`config.mk`:
```
export PLATFORM = ihp-sg13g2
export DESIGN_NAME = add_accum_unit
export DESIGN_NICKNAME = d
export VERILOG_FILES = /design/src/rtl/add_accum_unit.sv
export SDC_FILE = /design/constraint.sdc
export NUM_CORES = 1
export LEC_CHECK = 0
export ABC_AREA = 1
export BUFFER_PORTS_ARGS = -buffer_cell sg13g2_buf_2
export CORE_MARGIN = 20
export CORE_UTILIZATION = 39
export DETAILED_ROUTE_END_ITERATION = 12
export SYNTH_ARGS = -nofsm -noshare
export SYNTH_HDL_FRONTEND = slang
export SYNTH_SLANG_ARGS = --single-unit
```
`constraint.sdc`:
```
create_clock -name clk -period 1.7 [get_ports clk]
set_input_delay 0.255 -clock clk [delete_from_list [all_inputs] [get_ports clk]]
set_output_delay 0.255 -clock clk [all_outputs]
set_load 0.05 [all_outputs]
```
`src/rtl/add_accum_unit.sv`:
```
// Add/subtract/accumulate unit with a one-deep valid/ready output register.
// The accumulator clamps or wraps on overflow and a sticky flag records that it happened.
module add_accum_unit #(
  parameter int WIDTH     = 4,
  parameter int ACC_WIDTH = 8,
  parameter int SATURATE  = 1,
  parameter int CNT_WIDTH = 4
) (
  input  logic                 clk,
  input  logic                 reset,
  input  logic                 in_valid,
  output logic                 in_ready,
  input  logic [WIDTH-1:0]     op_a,
  input  logic [WIDTH-1:0]     op_b,
  input  logic [1:0]           mode,
  output logic                 out_valid,
  input  logic                 out_ready,
  output logic [ACC_WIDTH-1:0] result,
  output logic                 carry,
  output logic                 ovf,
  output logic [CNT_WIDTH-1:0] acc_count
);

  localparam int SUM_W = ACC_WIDTH + 1;
  localparam logic [ACC_WIDTH-1:0] ACC_ZERO = {ACC_WIDTH{1'b0}};
  localparam logic [ACC_WIDTH-1:0] ACC_ONES = {ACC_WIDTH{1'b1}};
  localparam logic [CNT_WIDTH-1:0] CNT_ZERO = {CNT_WIDTH{1'b0}};
  localparam logic [CNT_WIDTH-1:0] CNT_ONES = {CNT_WIDTH{1'b1}};
  localparam logic [CNT_WIDTH-1:0] CNT_ONE  = CNT_WIDTH'(1'b1);

  logic [ACC_WIDTH-1:0] acc_r;
  logic [ACC_WIDTH-1:0] result_r;
  logic                 carry_r;
  logic                 ovf_r;
  logic [CNT_WIDTH-1:0] acc_count_r;
  logic                 out_valid_r;

  logic                 accept_s;
  logic [WIDTH:0]       add_sum_s;
  logic [WIDTH-1:0]     sub_diff_s;
  logic [SUM_W-1:0]     acc_sum_s;
  logic [ACC_WIDTH-1:0] nxt_result_s;
  logic [ACC_WIDTH-1:0] nxt_acc_s;
  logic                 nxt_carry_s;
  logic                 nxt_ovf_s;
  logic [CNT_WIDTH-1:0] nxt_cnt_s;

  // A held result blocks new work unless the consumer drains it this same cycle.
  assign in_ready   = ~out_valid_r | out_ready;
  assign accept_s   = in_valid & in_ready;
  assign add_sum_s  = {1'b0, op_a} + {1'b0, op_b};
  assign sub_diff_s = op_a - op_b;
  assign acc_sum_s  = {1'b0, acc_r} + SUM_W'(op_a) + SUM_W'(op_b);

  assign result    = result_r;
  assign carry     = carry_r;
  assign ovf       = ovf_r;
  assign acc_count = acc_count_r;
  assign out_valid = out_valid_r;

  // Next-state values for one accepted transaction, selected by mode.
  always_comb begin
    nxt_result_s = result_r;
    nxt_carry_s  = carry_r;
    nxt_acc_s    = acc_r;
    nxt_ovf_s    = ovf_r;
    nxt_cnt_s    = acc_count_r;
    case (mode)
      2'b00: begin
        nxt_result_s = ACC_WIDTH'(add_sum_s);
        nxt_carry_s  = add_sum_s[WIDTH];
      end
      2'b01: begin
        nxt_result_s = ACC_WIDTH'(sub_diff_s);
        nxt_carry_s  = (op_a < op_b);
      end
      2'b10: begin
        if (acc_sum_s[ACC_WIDTH]) begin
          nxt_ovf_s = 1'b1;
          if (SATURATE != 0) begin
            nxt_acc_s = ACC_ONES;
          end else begin
            nxt_acc_s = acc_sum_s[ACC_WIDTH-1:0];
          end
        end else begin
          nxt_acc_s = acc_sum_s[ACC_WIDTH-1:0];
        end
        if (acc_count_r != CNT_ONES) begin
          nxt_cnt_s = acc_count_r + CNT_ONE;
        end else begin
          nxt_cnt_s = acc_count_r;
        end
        nxt_result_s = nxt_acc_s;
        nxt_carry_s  = 1'b0;
      end
      2'b11: begin
        nxt_result_s = ACC_ZERO;
        nxt_carry_s  = 1'b0;
        nxt_acc_s    = ACC_ZERO;
        nxt_ovf_s    = 1'b0;
        nxt_cnt_s    = CNT_ZERO;
      end
      default: begin
        nxt_result_s = result_r;
        nxt_carry_s  = carry_r;
      end
    endcase
  end

  // State and output registers; reset overrides any handshake in the same cycle.
  always_ff @(posedge clk) begin
    if (reset) begin
      acc_r       <= ACC_ZERO;
      result_r    <= ACC_ZERO;
      carry_r     <= 1'b0;
      ovf_r       <= 1'b0;
      acc_count_r <= CNT_ZERO;
      out_valid_r <= 1'b0;
    end else if (accept_s) begin
      acc_r       <= nxt_acc_s;
      result_r    <= nxt_result_s;
      carry_r     <= nxt_carry_s;
      ovf_r       <= nxt_ovf_s;
      acc_count_r <= nxt_cnt_s;
      out_valid_r <= 1'b1;
    end else if (out_ready) begin
      out_valid_r <= 1'b0;
    end else begin
      out_valid_r <= out_valid_r;
    end
  end

endmodule

```
Word-level counts from Yosys, hierarchy flattened. Cells that the tools add are included.

Muxes and demuxes: 10. Reduce and logical (&&, ||, !) cells: 7. Equal/unequal tests: 6. Magnitude comparators: 1. Bitwise gates (word level): 3. Add/sub/neg operators: 5.

Operators by type and width (count): one-hot mux 8 bit (4 select lines) (1); one-hot mux 8 bit (2 select lines) (1); adder 8 x 4 -> 9 bit (1); adder 9 x 4 -> 9 bit (1); 2-to-1 mux 8 bit (1); one-hot mux 4 bit (2 select lines) (1); AND reduction 3 bit (2); adder 4 x 4 -> 5 bit (1); adder 4 x 1 -> 4 bit (second input constant) (1); equality test 2 bit (second input constant) (2); < comparator 4 bit (1); 2-to-1 mux 4 bit (1); != test 2 bit (second input constant) (2); != test 4 bit (second input constant) (1); nonzero test 2 bit (2); subtractor 4 bit (1); 2-to-1 mux 1 bit (3); one-hot mux 1 bit (3 select lines) (1); equality test 2 x 1 -> 1 bit (second input constant) (1); logical NOT 2 bit (1); one-hot mux 1 bit (2 select lines) (1); AND reduction 2 bit (1); OR reduction 2 bit (1); AND 1 bit (1); 2 further kinds (2).

Bits of input ports: 14. Bits in registers: 23.

Longest topological paths before layout. Gate-level depths: netlist of the first run.

Depth in word-level cells: 4. Gate-level depth with buffers: 15. Depth with buffers taken out: 15.

Worst setup path after synthesis of the first run. No wires, ideal clock.

Path type: input-to-reg. Start: in op_b[3]. End: reg result_r[2] (netlist: result[2]). Cell stages on the path: 11. Data arrival time: 1.365 ns. Setup slack: 0.213 ns. Setup time: 0.123 ns. Path buffers: 0. Required time: 1.577 ns. Path through: xnor2_1 -> xnor2_1 -> xnor2_1 -> nand2_1 -> nand2_2 -> nand2_1 -> nand2_2 -> nand4_1 -> nand2_1 -> nand2_1 -> a21oi_2.

Longest elaborated chain between the ends: 3.

Ends and longest elaborated chain: from (decl) (RTL line 14) `input logic [WIDTH-1:0] op_b,`; adder 9 x 4 -> 9 bit (RTL line 53) `assign acc_sum_s = {1'b0, acc_r} + SUM_W'(op_a) + SUM_W'(op_b);`; 2-to-1 mux 8 bit (RTL line 78) `if (acc_sum_s[ACC_WIDTH]) begin`; one-hot mux 8 bit (4 select lines) (RTL line 68) `case (mode)`; to (signal assigned) (RTL line 121) `result_r <= nxt_result_s;`; to (decl) (RTL line 32) `logic [ACC_WIDTH-1:0] result_r;`.

Every way passes these cells. A chain may end at the register's enable or synchronous reset.

Worst setup path in the final report of the first run.
Start: reg acc_r[0]. End: reg acc_r[3].

Longest elaborated chain between the ends: 4.

Ends and longest elaborated chain: from (decl) (RTL line 31) `logic [ACC_WIDTH-1:0] acc_r;`; from (signal assigned) (RTL line 120) `acc_r <= nxt_acc_s;`; adder 8 x 4 -> 9 bit (RTL line 53); adder 9 x 4 -> 9 bit (RTL line 53); 2-to-1 mux 8 bit (RTL line 78); one-hot mux 8 bit (2 select lines) (RTL line 68).

Every way passes these cells.

==> key figures, run 1 <==
Timing
  • RSZ-0062 raised after global routing: false
  • Post-route setup TNS: 0 ps
  • Max-fanout violation count: 0
  • Final hold violation count: 0
  • Worst slew margin: 91.21%
  • Tmin final: 1480 ps
  • Tcrit/Tclk final: 87.04%
  • Final setup vio count: 0
  • Max Slew Vio Count: 0
  • Max Fclk: 0.6758 GHz
  • Clock skew: 3.557 ps
  • Slew @ Worst Pin: 220.5 ps

Clocking
  • Clock sink count: 23
  • Total CTS buffers: 5
  • H-tree levels: 2
  • Root Driver: buf_4
  • TritonCTS clock tree: done
  • Clk buf depth: 2
  • Worst-path clk slew: 40 ps
  • Hold Buf Count CTS: 0
  • Clock Latency Late Sink: 190 ps
  • Post-CTS setup buffers: 0
  • Cts repair resizes: 0

Power
  • P per Cell Area: 370.4 nW/µm²
  • Leak: 194.9 nW
  • Worst VDD drop: 3.111 mV

Routing
  • Drt pass-1 iters: 4
  • DRC: 0
  • Post-DR wirelength/cell: 18.11 µm
  • Routed Antenna Nets: 0
  • Number of DRC markers in iteration 0: 39
  • Vias/cell: 5.023
  • Final WL: 4798 µm
  • Vias: 1331

Synth
  • Top cells by area, synth: dfrbpq_1 (43%), nand2_1 (13%), a21oi_1 (10%), o21ai_1 (6.3%), inv_1 (5.6%)
  • Unique masters post-synth: 21
  • Synth top area share: 43.15%
  • Largest area contributor in the netlist: dfrbpq_1
  • Post-synth top cells: nand2_1 (46), a21oi_1 (30), inv_1 (27), dfrbpq_1 (23), o21ai_1 (18)
  • Warnings, synthesis: 1
  • Top-count cell post-synth: nand2_1
  • Sequential-to-total area share from yosys stat: 43.15%
  • Main synth FF type: dfrbpq_1
  • Syn Inst Count: 201
  • Post-synthesis register bit count: 23
  • Mean Syn Cell Area: 12.99 µm²
  • Post-synthesis cell area: 2611 µm²

Worst setup path
  • Highest fanout seen on the critical path: 7
  • Worst Path Arrival: 1550 ps
  • CP required: 1770 ps
  • CP Class: reg2reg
  • Worst Setup End Kind: register
  • CP Launch Type: register

Status
  • Status: complete, no violations

GRT
  • Wire length of the first global-routing pass: 7819 µm
  • Initial antenna violation count: 0
  • Vias in the first global route: 1398
  • Global route overflow: 0
  • Largest net degree at the start of global routing: 9
  • Overall Global Routing Usage: 4.863%

Finish
  • Fillers: 394
  • Share of cells above drive strength 1: 15.09%
  • # diodes: 0
  • Final Non-Filler Cells: 265
  • P&R area growth vs syn: 21.13%
  • Post-layout util: 51.26%
  • Final nets: 280

Die
  • Core Area: 6169 µm²
  • Tap Count: 0
  • I/O pin cnt: 30
  • Die X: 121.8 µm
  • DIE AREA: 14840 µm²
  • Starting Density: 42.32%
  • Die span in y: 121.8 µm
  • Rows: 20

Placed design
  • # placed instances: 259
  • GPL Wtd Cong: 0.4726
  • DP HPWL: 4056 µm
  • Input/output buffers: 29

Run
  • Max capacitance violation total: 0

Hold path
  • Hold crit path type: in2reg
worst paths after layout:
check / cells after the start / from / end / slack (ps)
worst max-delay path: 13 / acc_r[0] / acc_r[3] / 220
worst max register to register: 13 / acc_r[0] / acc_r[3] / 220
worst min-delay path: 2 / reset / acc_r[2] / 210
worst min register to register: 2 / ovf / ovf / 300
critical path: stages (launching register included):
cell      delay [ps]
dfrbpq_1         210
inv_1             40
o21ai_1          130
nand3_1          130
o21ai_1          160
nand2_1           90
nand2_2           50
nand2_1           60
nand2_2           60
nand4_1           90
buf_1            140
nand2_1           60
nand2_1           70
a21oi_1           80
sequential cells by signal, indices dropped and copies added, names as in the netlist:
register	cells
out_valid	1
acc_count	4
result	8
carry	1
acc_r	8
ovf	1
where the power goes:
| group | total [mW] | switching, mW | internal [mW] |
|---|---|---|---|
| Sequential | 0.762 | 0.00739 | 0.755 |
| Combinational | 0.186 | 0.120 | 0.0662 |
| Clock | 0.223 | 0.113 | 0.110 |
| Total | 1.17 | 0.240 | 0.931 |
cell type report:
class	count	area, µm²	share of cell area (%)
tie	23	166.9	5.278
clock inverter	1	5.443	0.1721
timing repair buffer	39	335.7	10.61
clock buffer	5	72.58	2.295
multi-input combinational	146	1301	41.14
inverter	28	154.2	4.877
sequential	23	1127	35.63
cells by family after synthesis:
logic type / Yosys count / share of synthesized area [%]
AND/OR/NAND/NOR: 85 / 26.06
other: 1 / 0.2780
buffers and inverters: 31 / 6.741
XOR/XNOR: 10 / 5.559
AO/OA/AOI/OAI: 51 / 18.21
flip-flops: 23 / 43.15
layer usage:
layer	vias to the layer above	routed length, µm	track usage (%)
Metal1	770	-	-
Metal4	0	69	0
Metal2	543	2645	12.17
Metal3	18	2082	7.797
Metal5	-	0	0
placed cells by master, fill, tap and decap left out, types with 2 or more instances in the layout:
master,count
a21o_1,2
a21oi_1,30
buf_1,10
buf_2,29
buf_4,5
dfrbpq_1,23
inv_1,28
nand2_1,46
nand2_2,3
nand2b_1,8
nand3_1,8
nand4_1,2
nor2_1,12
nor2b_1,2
nor3_1,2
o21ai_1,18
tiehi,23
xnor2_1,9
per-stage QoR:
stage	cell area, µm²	power [mW]	setup slack, ps	hold slack (ps)
floorplan	2771	0.9033	212.5	283.3
global placement	3084	0.9559	89.09	287.1
detailed placement	3084	0.9577	65.50	290.4
CTS	3163	1.183	213.6	205.9
global route	3163	1.224	48.64	206.0
finish	3163	1.171	220.3	214.9
No activity file was read; power rests on OpenSTA's default activity.
==> inputs of run 2 (changes only) <==
MAX_ROUTING_LAYER = Metal4   (was not set)
SETUP_SLACK_MARGIN = 0.3   (was not set)
==> run 2 against run 1 <==
  * Cell area rose by 6.0%
  * Worst setup slack better by 87 ps
  * Sequential share of layout area down 2.0 points
  * Via count rose by 7.4%
  * Sequential cell count unchanged
  * Clock power hardly changed
  * Clock skew up 1.4 ps
  * Clock-buffer cell count unchanged
  * Die area is the same
==> key figures, run 2 (synthesis results as in run 1) <==
Worst setup path
  • Worst Setup End Kind: register (unchanged)
  • Worst-path cell chain: inv_2 > o21ai_1 > nand3_1 > o21ai_1 > buf_1 > buf_1 > buf_1 > buf_1 > buf_1 > buf_2 > xnor2_1 > nand2_2 > nand2_2 > a21oi_1 (was inv_1 > o21ai_1 > nand3_1 > o21ai_1 > nand2_1 > nand2_2 > nand2_1 > nand2_2 > nand4_1 > buf_1 > nand2_1 > nand2_1 > a21oi_1)
  • Worst Path Arrival: 1460 ps (was 1550 ps)
  • CP required: 1770 ps (about the same)
  • CP top delay family: buffers and inverters (was simple AND/OR/NAND/NOR gates)
  • CP max stage cell: dfrbpq_2 (was dfrbpq_1)
  • Highest fanout seen on the critical path: 2 (was 7)
  • CP max stage delay: 190 ps (was 210 ps)
  • CP Launch Type: register (unchanged)
  • Crit path buf inv count: 7 (was 2)
  • CP most frequent cell: buf_1 (was nand2_1)
  • CP Class: reg2reg (unchanged)

Die
  • Die X: 121.8 µm (unchanged)
  • Die span in y: 121.8 µm (unchanged)
  • I/O pin cnt: 30 (unchanged)
  • Core Area: 6169 µm² (unchanged)
  • DIE AREA: 14840 µm² (unchanged)
  • Tap Count: 0 (unchanged)
  • Rows: 20 (unchanged)
  • Starting Density: 42.32% (unchanged)

Timing
  • Clock skew: 4.908 ps (was 3.557 ps)
  • Max Slew Vio Count: 0 (unchanged)
  • Final hold violation count: 0 (unchanged)
  • Max Fclk: 0.7183 GHz (was 0.6758 GHz)
  • PnR worst setup slack: 307.8 ps (was 220.3 ps)
  • Worst slew margin: 91.70% (was 91.21%)
  • Slew @ Worst Pin: 208.2 ps (was 220.5 ps)
  • Tmin final: 1392 ps (was 1480 ps)
  • Tcrit/Tclk final: 81.90% (was 87.04%)
  • Post-route setup TNS: 0 ps (unchanged)
  • Max-fanout violation count: 0 (unchanged)
  • RSZ-0062 raised after global routing: true (was false)
  • Final setup vio count: 0 (unchanged)

Finish
  • Final instance area: 3351 µm² (was 3163 µm²)
  • Commonest cells after routing, fill and taps aside: nand2_1 (35), buf_2 (31), inv_1 (27) (was nand2_1 (46), a21oi_1 (30), buf_2 (29))
  • P&R area growth vs syn: 28.35% (was 21.13%)
  • Final Non-Filler Cells: 280 (was 265)
  • Commonest non-fill, non-tap cell in the layout: nand2_1 (unchanged)
  • Final nets: 295 (was 280)
  • Share of cells above drive strength 1: 21.79% (was 15.09%)
  • # diodes: 0 (unchanged)

Power
  • Sequential share of power: 63.4% (was 65.1%)
  • Switching power: 256.8 µW (was 240.2 µW)
  • P per Cell Area: 358.5 nW/µm² (was 370.4 nW/µm²)
  • Gate power share: 17.9% (was 15.9%)
  • Leak: 185.6 nW (was 194.9 nW)
  • Switching part of the total: 21.38% (was 20.51%)
  • P_int: 944.4 µW (was 931.0 µW)
  • Clock Power Share: 18.6% (was 19.1%)
  • Worst VDD drop: 6.355 mV (was 3.111 mV)

Routing
  • Vias: 1429 (was 1331)
  • Vias/cell: 5.104 (was 5.023)
  • Final WL: 5143 µm (was 4798 µm)
  • Number of DRC markers in iteration 0: 48 (was 39)
  • Post-DR wirelength/cell: 18.37 µm (was 18.11 µm)
  • DRC: 0 (unchanged)
  • Drt pass-1 iters: 4 (unchanged)
  • Routed Antenna Nets: 0 (unchanged)

GRT
  • Largest net degree at the start of global routing: 9 (unchanged)
  • Wire length of the first global-routing pass: 8272 µm (was 7819 µm)
  • Vias in the first global route: 1505 (was 1398)
  • Overall Global Routing Usage: 6.978% (was 4.863%)
  • Global route overflow: 0 (unchanged)
  • Initial antenna violation count: 0 (unchanged)

Status
  • Status: complete, no violations (unchanged)

Hold path
  • Hold crit path type: in2reg (unchanged)

Clocking
  • Total CTS buffers: 5 (unchanged)
  • TritonCTS clock tree: done (unchanged)
  • Hold Buf Count CTS: 0 (unchanged)
  • Root Driver: buf_4 (unchanged)
  • Clk buf depth: 2 (unchanged)
  • Clock Latency Late Sink: 190 ps (about the same)
  • Worst-path clk slew: 50 ps (was 40 ps)
  • Clock sink count: 23 (unchanged)
  • H-tree levels: 2 (unchanged)

Run
  • Max capacitance violation total: 0 (unchanged)

Placed design
  • # placed instances: 260 (was 259)
  • DP HPWL: 4118 µm (was 4056 µm)
  • Placement Setup Slack: 46.30 ps (was 65.50 ps)
  • GPL Wtd Cong: 0.5819 (was 0.4726)
  • Dpl cell area: 3099 µm² (was 3084 µm²)
  • Input/output buffers: 29 (unchanged)
run 2: metal layers:
metal	up-vias	GRT usage [%]	routed length, µm
Metal1	799	-	-
Metal2	618	11.91	2767
Metal3	12	8.542	2299
Metal4	0	0	75
Metal5	-	-	0
run 2: path summary, 6_finish.rpt:
check	depth (start not counted)	startpoint	slack, ps	endpoint
worst max register to register	14	acc_r[0]	310	result[3]
worst min register to register	2	result[7]	310	result[7]
worst min-delay path	2	reset	190	out_valid
worst max-delay path	14	acc_r[0]	310	result[3]
run 2: what timing repair did:
item | 4_1_cts | 5_1_grt
pin swaps | 6 | 9
resized for setup | 4 | 15
setup buffers | 8 | 6
endpoints found under the setup margin | 13 | 17
run 2: through the flow:
stage          power (mW)  util [%]  hold slack (ps)
2_1_floorplan      0.9042         -            283.3
3_3_place_gp       0.9592     50.24            286.0
3_5_place_dp       0.9600     50.24            290.2
4_1_cts             1.193     52.62            188.8
5_1_grt             1.250     54.32            190.5
6_report            1.201     54.32            192.8
run 2: power groups by stage:
stage	Combinational [mW]	Clock (mW)	Sequential, mW
6_report	0.216	0.224	0.762
5_1_grt	0.238	0.248	0.763
4_1_cts	0.199	0.232	0.762
3_5_place_dp	0.188	0	0.772
3_3_place_gp	0.188	0	0.771
2_1_floorplan	0.111	0	0.793
run 2: area by class of cell:
cell class,count,area [µm²]
clock buffers,5,72.58
clock inverters,1,5.443
fillers,380,2818
inverters,28,156.0
multi-input cells,146,1374
flip-flops and latches,23,1129
tie cells,23,166.9
repair buffers,54,448.2
run 2: worst register-to-register path: stages (launching register included):
cell      delay, ps
dfrbpq_2        190
inv_2            20
o21ai_1         120
nand3_1         120
o21ai_1         140
buf_1            90
buf_1            60
buf_1            60
buf_1            60
buf_1            70
buf_2            80
xnor2_1          90
nand2_2          60
nand2_2          40
a21oi_1          60
==> inputs of run 3 (changes only) <==
ABC_AREA = 0   (was 1)
clock period = 1.35 ns   (was 1.7 ns; I/O delays follow)
==> run 3 against run 2 <==
  * Routed wire length increased by 52%
  * The flow now finishes with violations (setup timing)
  * Worst setup slack got worse by 310 ps
  * Combinational power increased by 95%
  * Critical path depth decreased by 5
  * Sequential power increased by 26%
  * Fmax increased by 2.7%
  * Critical endpoint is now acc_r[6]
  * Global-route usage increased by 1.4 points
  * Largest power group unchanged
  * Clock-buffer cell count increased by 2
  * Critical path type unchanged
  * First-iteration DRC count increased to 2.6 times the previous value
  * Sequential share of layout area decreased by 9.7 points
  * Die area increased by 21%
  * Largest cell class unchanged
  * Clock skew increased by 0.85 ps
==> key figures, run 3 <==
Status
  • Status: finished, violations left (was complete, no violations)
  • Failing checks: setup timing

Clocking
  • TritonCTS clock tree: done (unchanged)
  • Total CTS buffers: 5 (unchanged)
  • Worst-path clk slew: 50 ps (about the same)
  • Clock Latency Late Sink: 190 ps (about the same)
  • Hold Buf Count CTS: 0 (unchanged)
  • Clock sink count: 23 (unchanged)
  • Clk buf depth: 2 (unchanged)
  • Root Driver: buf_4 (unchanged)
  • H-tree levels: 2 (unchanged)

Timing
  • Post-route setup TNS: -5.780 ps (was 0 ps)
  • Max Slew Vio Count: 0 (unchanged)
  • Final hold violation count: 0 (unchanged)
  • Slew @ Worst Pin: 187.0 ps (was 208.2 ps)
  • Max-fanout violation count: 0 (unchanged)
  • RSZ-0062 raised after global routing: true (unchanged)
  • Max Fclk: 0.7376 GHz (was 0.7183 GHz)
  • Tcrit/Tclk final: 100.4% (was 81.90%)
  • Final setup vio count: 1 (was 0)
  • Worst hold slack: 158.8 ps (was 192.8 ps)
  • Tmin final: 1356 ps (was 1392 ps)
  • Worst slew margin: 92.54% (was 91.70%)
  • PnR worst setup slack: -5.780 ps (was 307.8 ps)
  • Clock skew: 5.758 ps (was 4.908 ps)

Worst setup path
  • CP top delay family: simple AND/OR/NAND/NOR gates (was buffers and inverters)
  • CP max stage cell: dfrbpq_2 (unchanged)
  • Crit path buf inv count: 2 (was 7)
  • CP max stage delay: 220 ps (was 190 ps)
  • Worst Setup End Kind: register (unchanged)
  • CP required: 1420 ps (was 1770 ps)
  • Highest fanout seen on the critical path: 6 (was 2)
  • Worst-path cell chain: o21ai_1 > nand4_1 > a21oi_1 > a221oi_1 > buf_2 > or2_1 > buf_8 > or4_2 > nand3_1 (was inv_2 > o21ai_1 > nand3_1 > o21ai_1 > buf_1 > buf_1 > buf_1 > buf_1 > buf_1 > buf_2 > xnor2_1 > nand2_2 > nand2_2 > a21oi_1)
  • Worst Path Arrival: 1420 ps (was 1460 ps)
  • CP Class: reg2reg (unchanged)
  • CP Launch Type: register (unchanged)

Routing
  • Drt pass-1 iters: 4 (unchanged)
  • Metal4 WL: 286 µm (was 75 µm)
  • Vias/cell: 5.548 (was 5.104)
  • Final WL: 7812 µm (was 5143 µm)
  • Metal3 wire length: 3252 µm (was 2299 µm)
  • Wire length on Metal2: 4274 µm (was 2767 µm)
  • Number of DRC markers in iteration 0: 124 (was 48)
  • Vias: 2186 (was 1429)
  • DRC: 0 (unchanged)
  • Routed Antenna Nets: 0 (unchanged)
  • Post-DR wirelength/cell: 19.83 µm (was 18.37 µm)

Finish
  • Commonest non-fill, non-tap cell in the layout: buf_1 (was nand2_1)
  • Commonest cells after routing, fill and taps aside: buf_1 (72), buf_2 (39), o21ai_1 (33) (was nand2_1 (35), buf_2 (31), inv_1 (27))
  • Final nets: 407 (was 295)
  • P&R area growth vs syn: 36.84% (was 28.35%)
  • # diodes: 0 (unchanged)
  • Post-layout util: 55.79% (was 54.32%)
  • Share of cells above drive strength 1: 20.56% (was 21.79%)
  • Fillers: 512 (was 380)

GRT
  • Initial antenna violation count: 0 (unchanged)
  • Overall Global Routing Usage: 8.387% (was 6.978%)
  • Global route overflow: 0 (unchanged)
  • Wire length of the first global-routing pass: 12480 µm (was 8272 µm)
  • Largest net degree at the start of global routing: 9 (unchanged)
  • Vias in the first global route: 2198 (was 1505)

Power
  • Worst VDD drop: 4.872 mV (was 6.355 mV)
  • P per Cell Area: 356.5 nW/µm² (was 358.5 nW/µm²)
  • Leak: 256.1 nW (was 185.6 nW)

Die
  • Die span in y: 134.2 µm (was 121.8 µm)
  • Tap Count: 0 (unchanged)
  • Starting Density: 40.77% (was 42.32%)
  • Core Area: 8491 µm² (was 6169 µm²)
  • Rows: 24 (was 20)
  • I/O pin cnt: 30 (unchanged)
  • Die X: 134.2 µm (was 121.8 µm)
  • DIE AREA: 18010 µm² (was 14840 µm²)

Synth
  • Warnings, synthesis: 1 (unchanged)
  • Top-count cell post-synth: o21ai_1 (was nand2_1)
  • Post-synthesis register bit count: 23 (unchanged)
  • Unique masters post-synth: 30 (was 21)
  • Sequential-to-total area share from yosys stat: 32.55% (was 43.15%)
  • Largest area contributor in the netlist: dfrbpq_1 (unchanged)
  • Main synth FF type: dfrbpq_1 (unchanged)
  • Top cells by area, synth: dfrbpq_1 (33%), o21ai_1 (8.6%), a21oi_1 (6.6%), nand2_1 (5.0%), a221oi_1 (4.2%) (was dfrbpq_1 (43%), nand2_1 (13%), a21oi_1 (10%), o21ai_1 (6.3%), inv_1 (5.6%))
  • Syn Inst Count: 261 (was 201)
  • Post-synthesis cell area: 3462 µm² (was 2611 µm²)
  • Mean Syn Cell Area: 13.26 µm² (was 12.99 µm²)
  • Post-synth top cells: o21ai_1 (33), a21oi_1 (25), nand2_1 (24), dfrbpq_1 (23), inv_1 (18) (was nand2_1 (46), a21oi_1 (30), inv_1 (27), dfrbpq_1 (23), o21ai_1 (18))
  • Synth top area share: 32.55% (was 43.15%)

Hold path
  • Hold crit path type: in2reg (unchanged)

Run
  • Max capacitance violation total: 0 (unchanged)

Placed design
  • DP HPWL: 6034 µm (was 4118 µm)
  • GPL Wtd Cong: 0.6191 (was 0.5819)
  • Input/output buffers: 29 (unchanged)
  • Placement Setup Slack: -141.1 ps (was 46.30 ps)
run 3: changes by cell type after synthesis, moves of 8 or more:
cell	change
a22oi_1	+8
inv_1	-9
nand2_1	-22
o21ai_1	+15
a221oi_1	+10
run 3: per-layer routing:
metal   global-route usage, %  part of all wire, %
Metal2                  15.53                   55
Metal3                  9.315                   42
Metal4                      0                  3.7
Metal5                      -                    0
run 3: kinds of logic after synthesis:
kind of cell              count (synthesis)  share of synthesized area (%)
other                                     1                         0.2097
xor gates and xnor gates                 13                          5.451
AOI/OAI and AO/OA                        85                          25.31
DFF                                      23                          32.55
buffers and inverters                    33                          8.544
and+or+nand+nor                         106                          27.94
run 3: final cells by class:
class	count	area, µm²	area share [%]
multi-input cells	204	2136	45.08
flip-flops and latches	23	1136	23.98
repair buffers	118	1109	23.40
tie cells	23	166.9	3.524
inverters	18	97.98	2.068
clock buffers	7	87.09	1.838
clock inverters	1	5.443	0.1149
run 3: worst reg2reg max path, stage by stage (launching register included):
cell and delay, ps:
dfrbpq_2 220, o21ai_1 70, nand4_1 150, a21oi_1 130, a221oi_1 90, buf_2 110, or2_1 140, buf_8 90
or4_2 200, nand3_1 40
run 3: what timing repair did:
item                       CTS  global route
setup buffers               15             7
resized for setup           19            21
setup endpoints to repair   20            22
pin swaps                   20            21
run 3: metrics by stage:
step                power (mW)  cell area, µm²  cells
floorplan                1.230            3729    283
CTS                      1.659            4516    387
global route             1.766            4737    394
finish                   1.689            4737    394
detailed placement       1.326            4228    364
global placement         1.323            4228    364
run 3: power breakdown:
group / internal [mW] / switching (mW)
clock network: 0.155 / 0.149
registers: 0.951 / 0.0117
logic: 0.191 / 0.230
total: 1.30 / 0.391
run 3: path summary, 6_finish.rpt:
path                                endpoint  cells past startpoint      start  slack, ps
worst max-delay path                acc_r[6]                      9   acc_r[3]         -6
worst min-delay path            acc_count[2]                      2      reset        160
worst max register to register      acc_r[6]                      9   acc_r[3]         -6
worst min register to register     result[5]                      2  result[5]        290
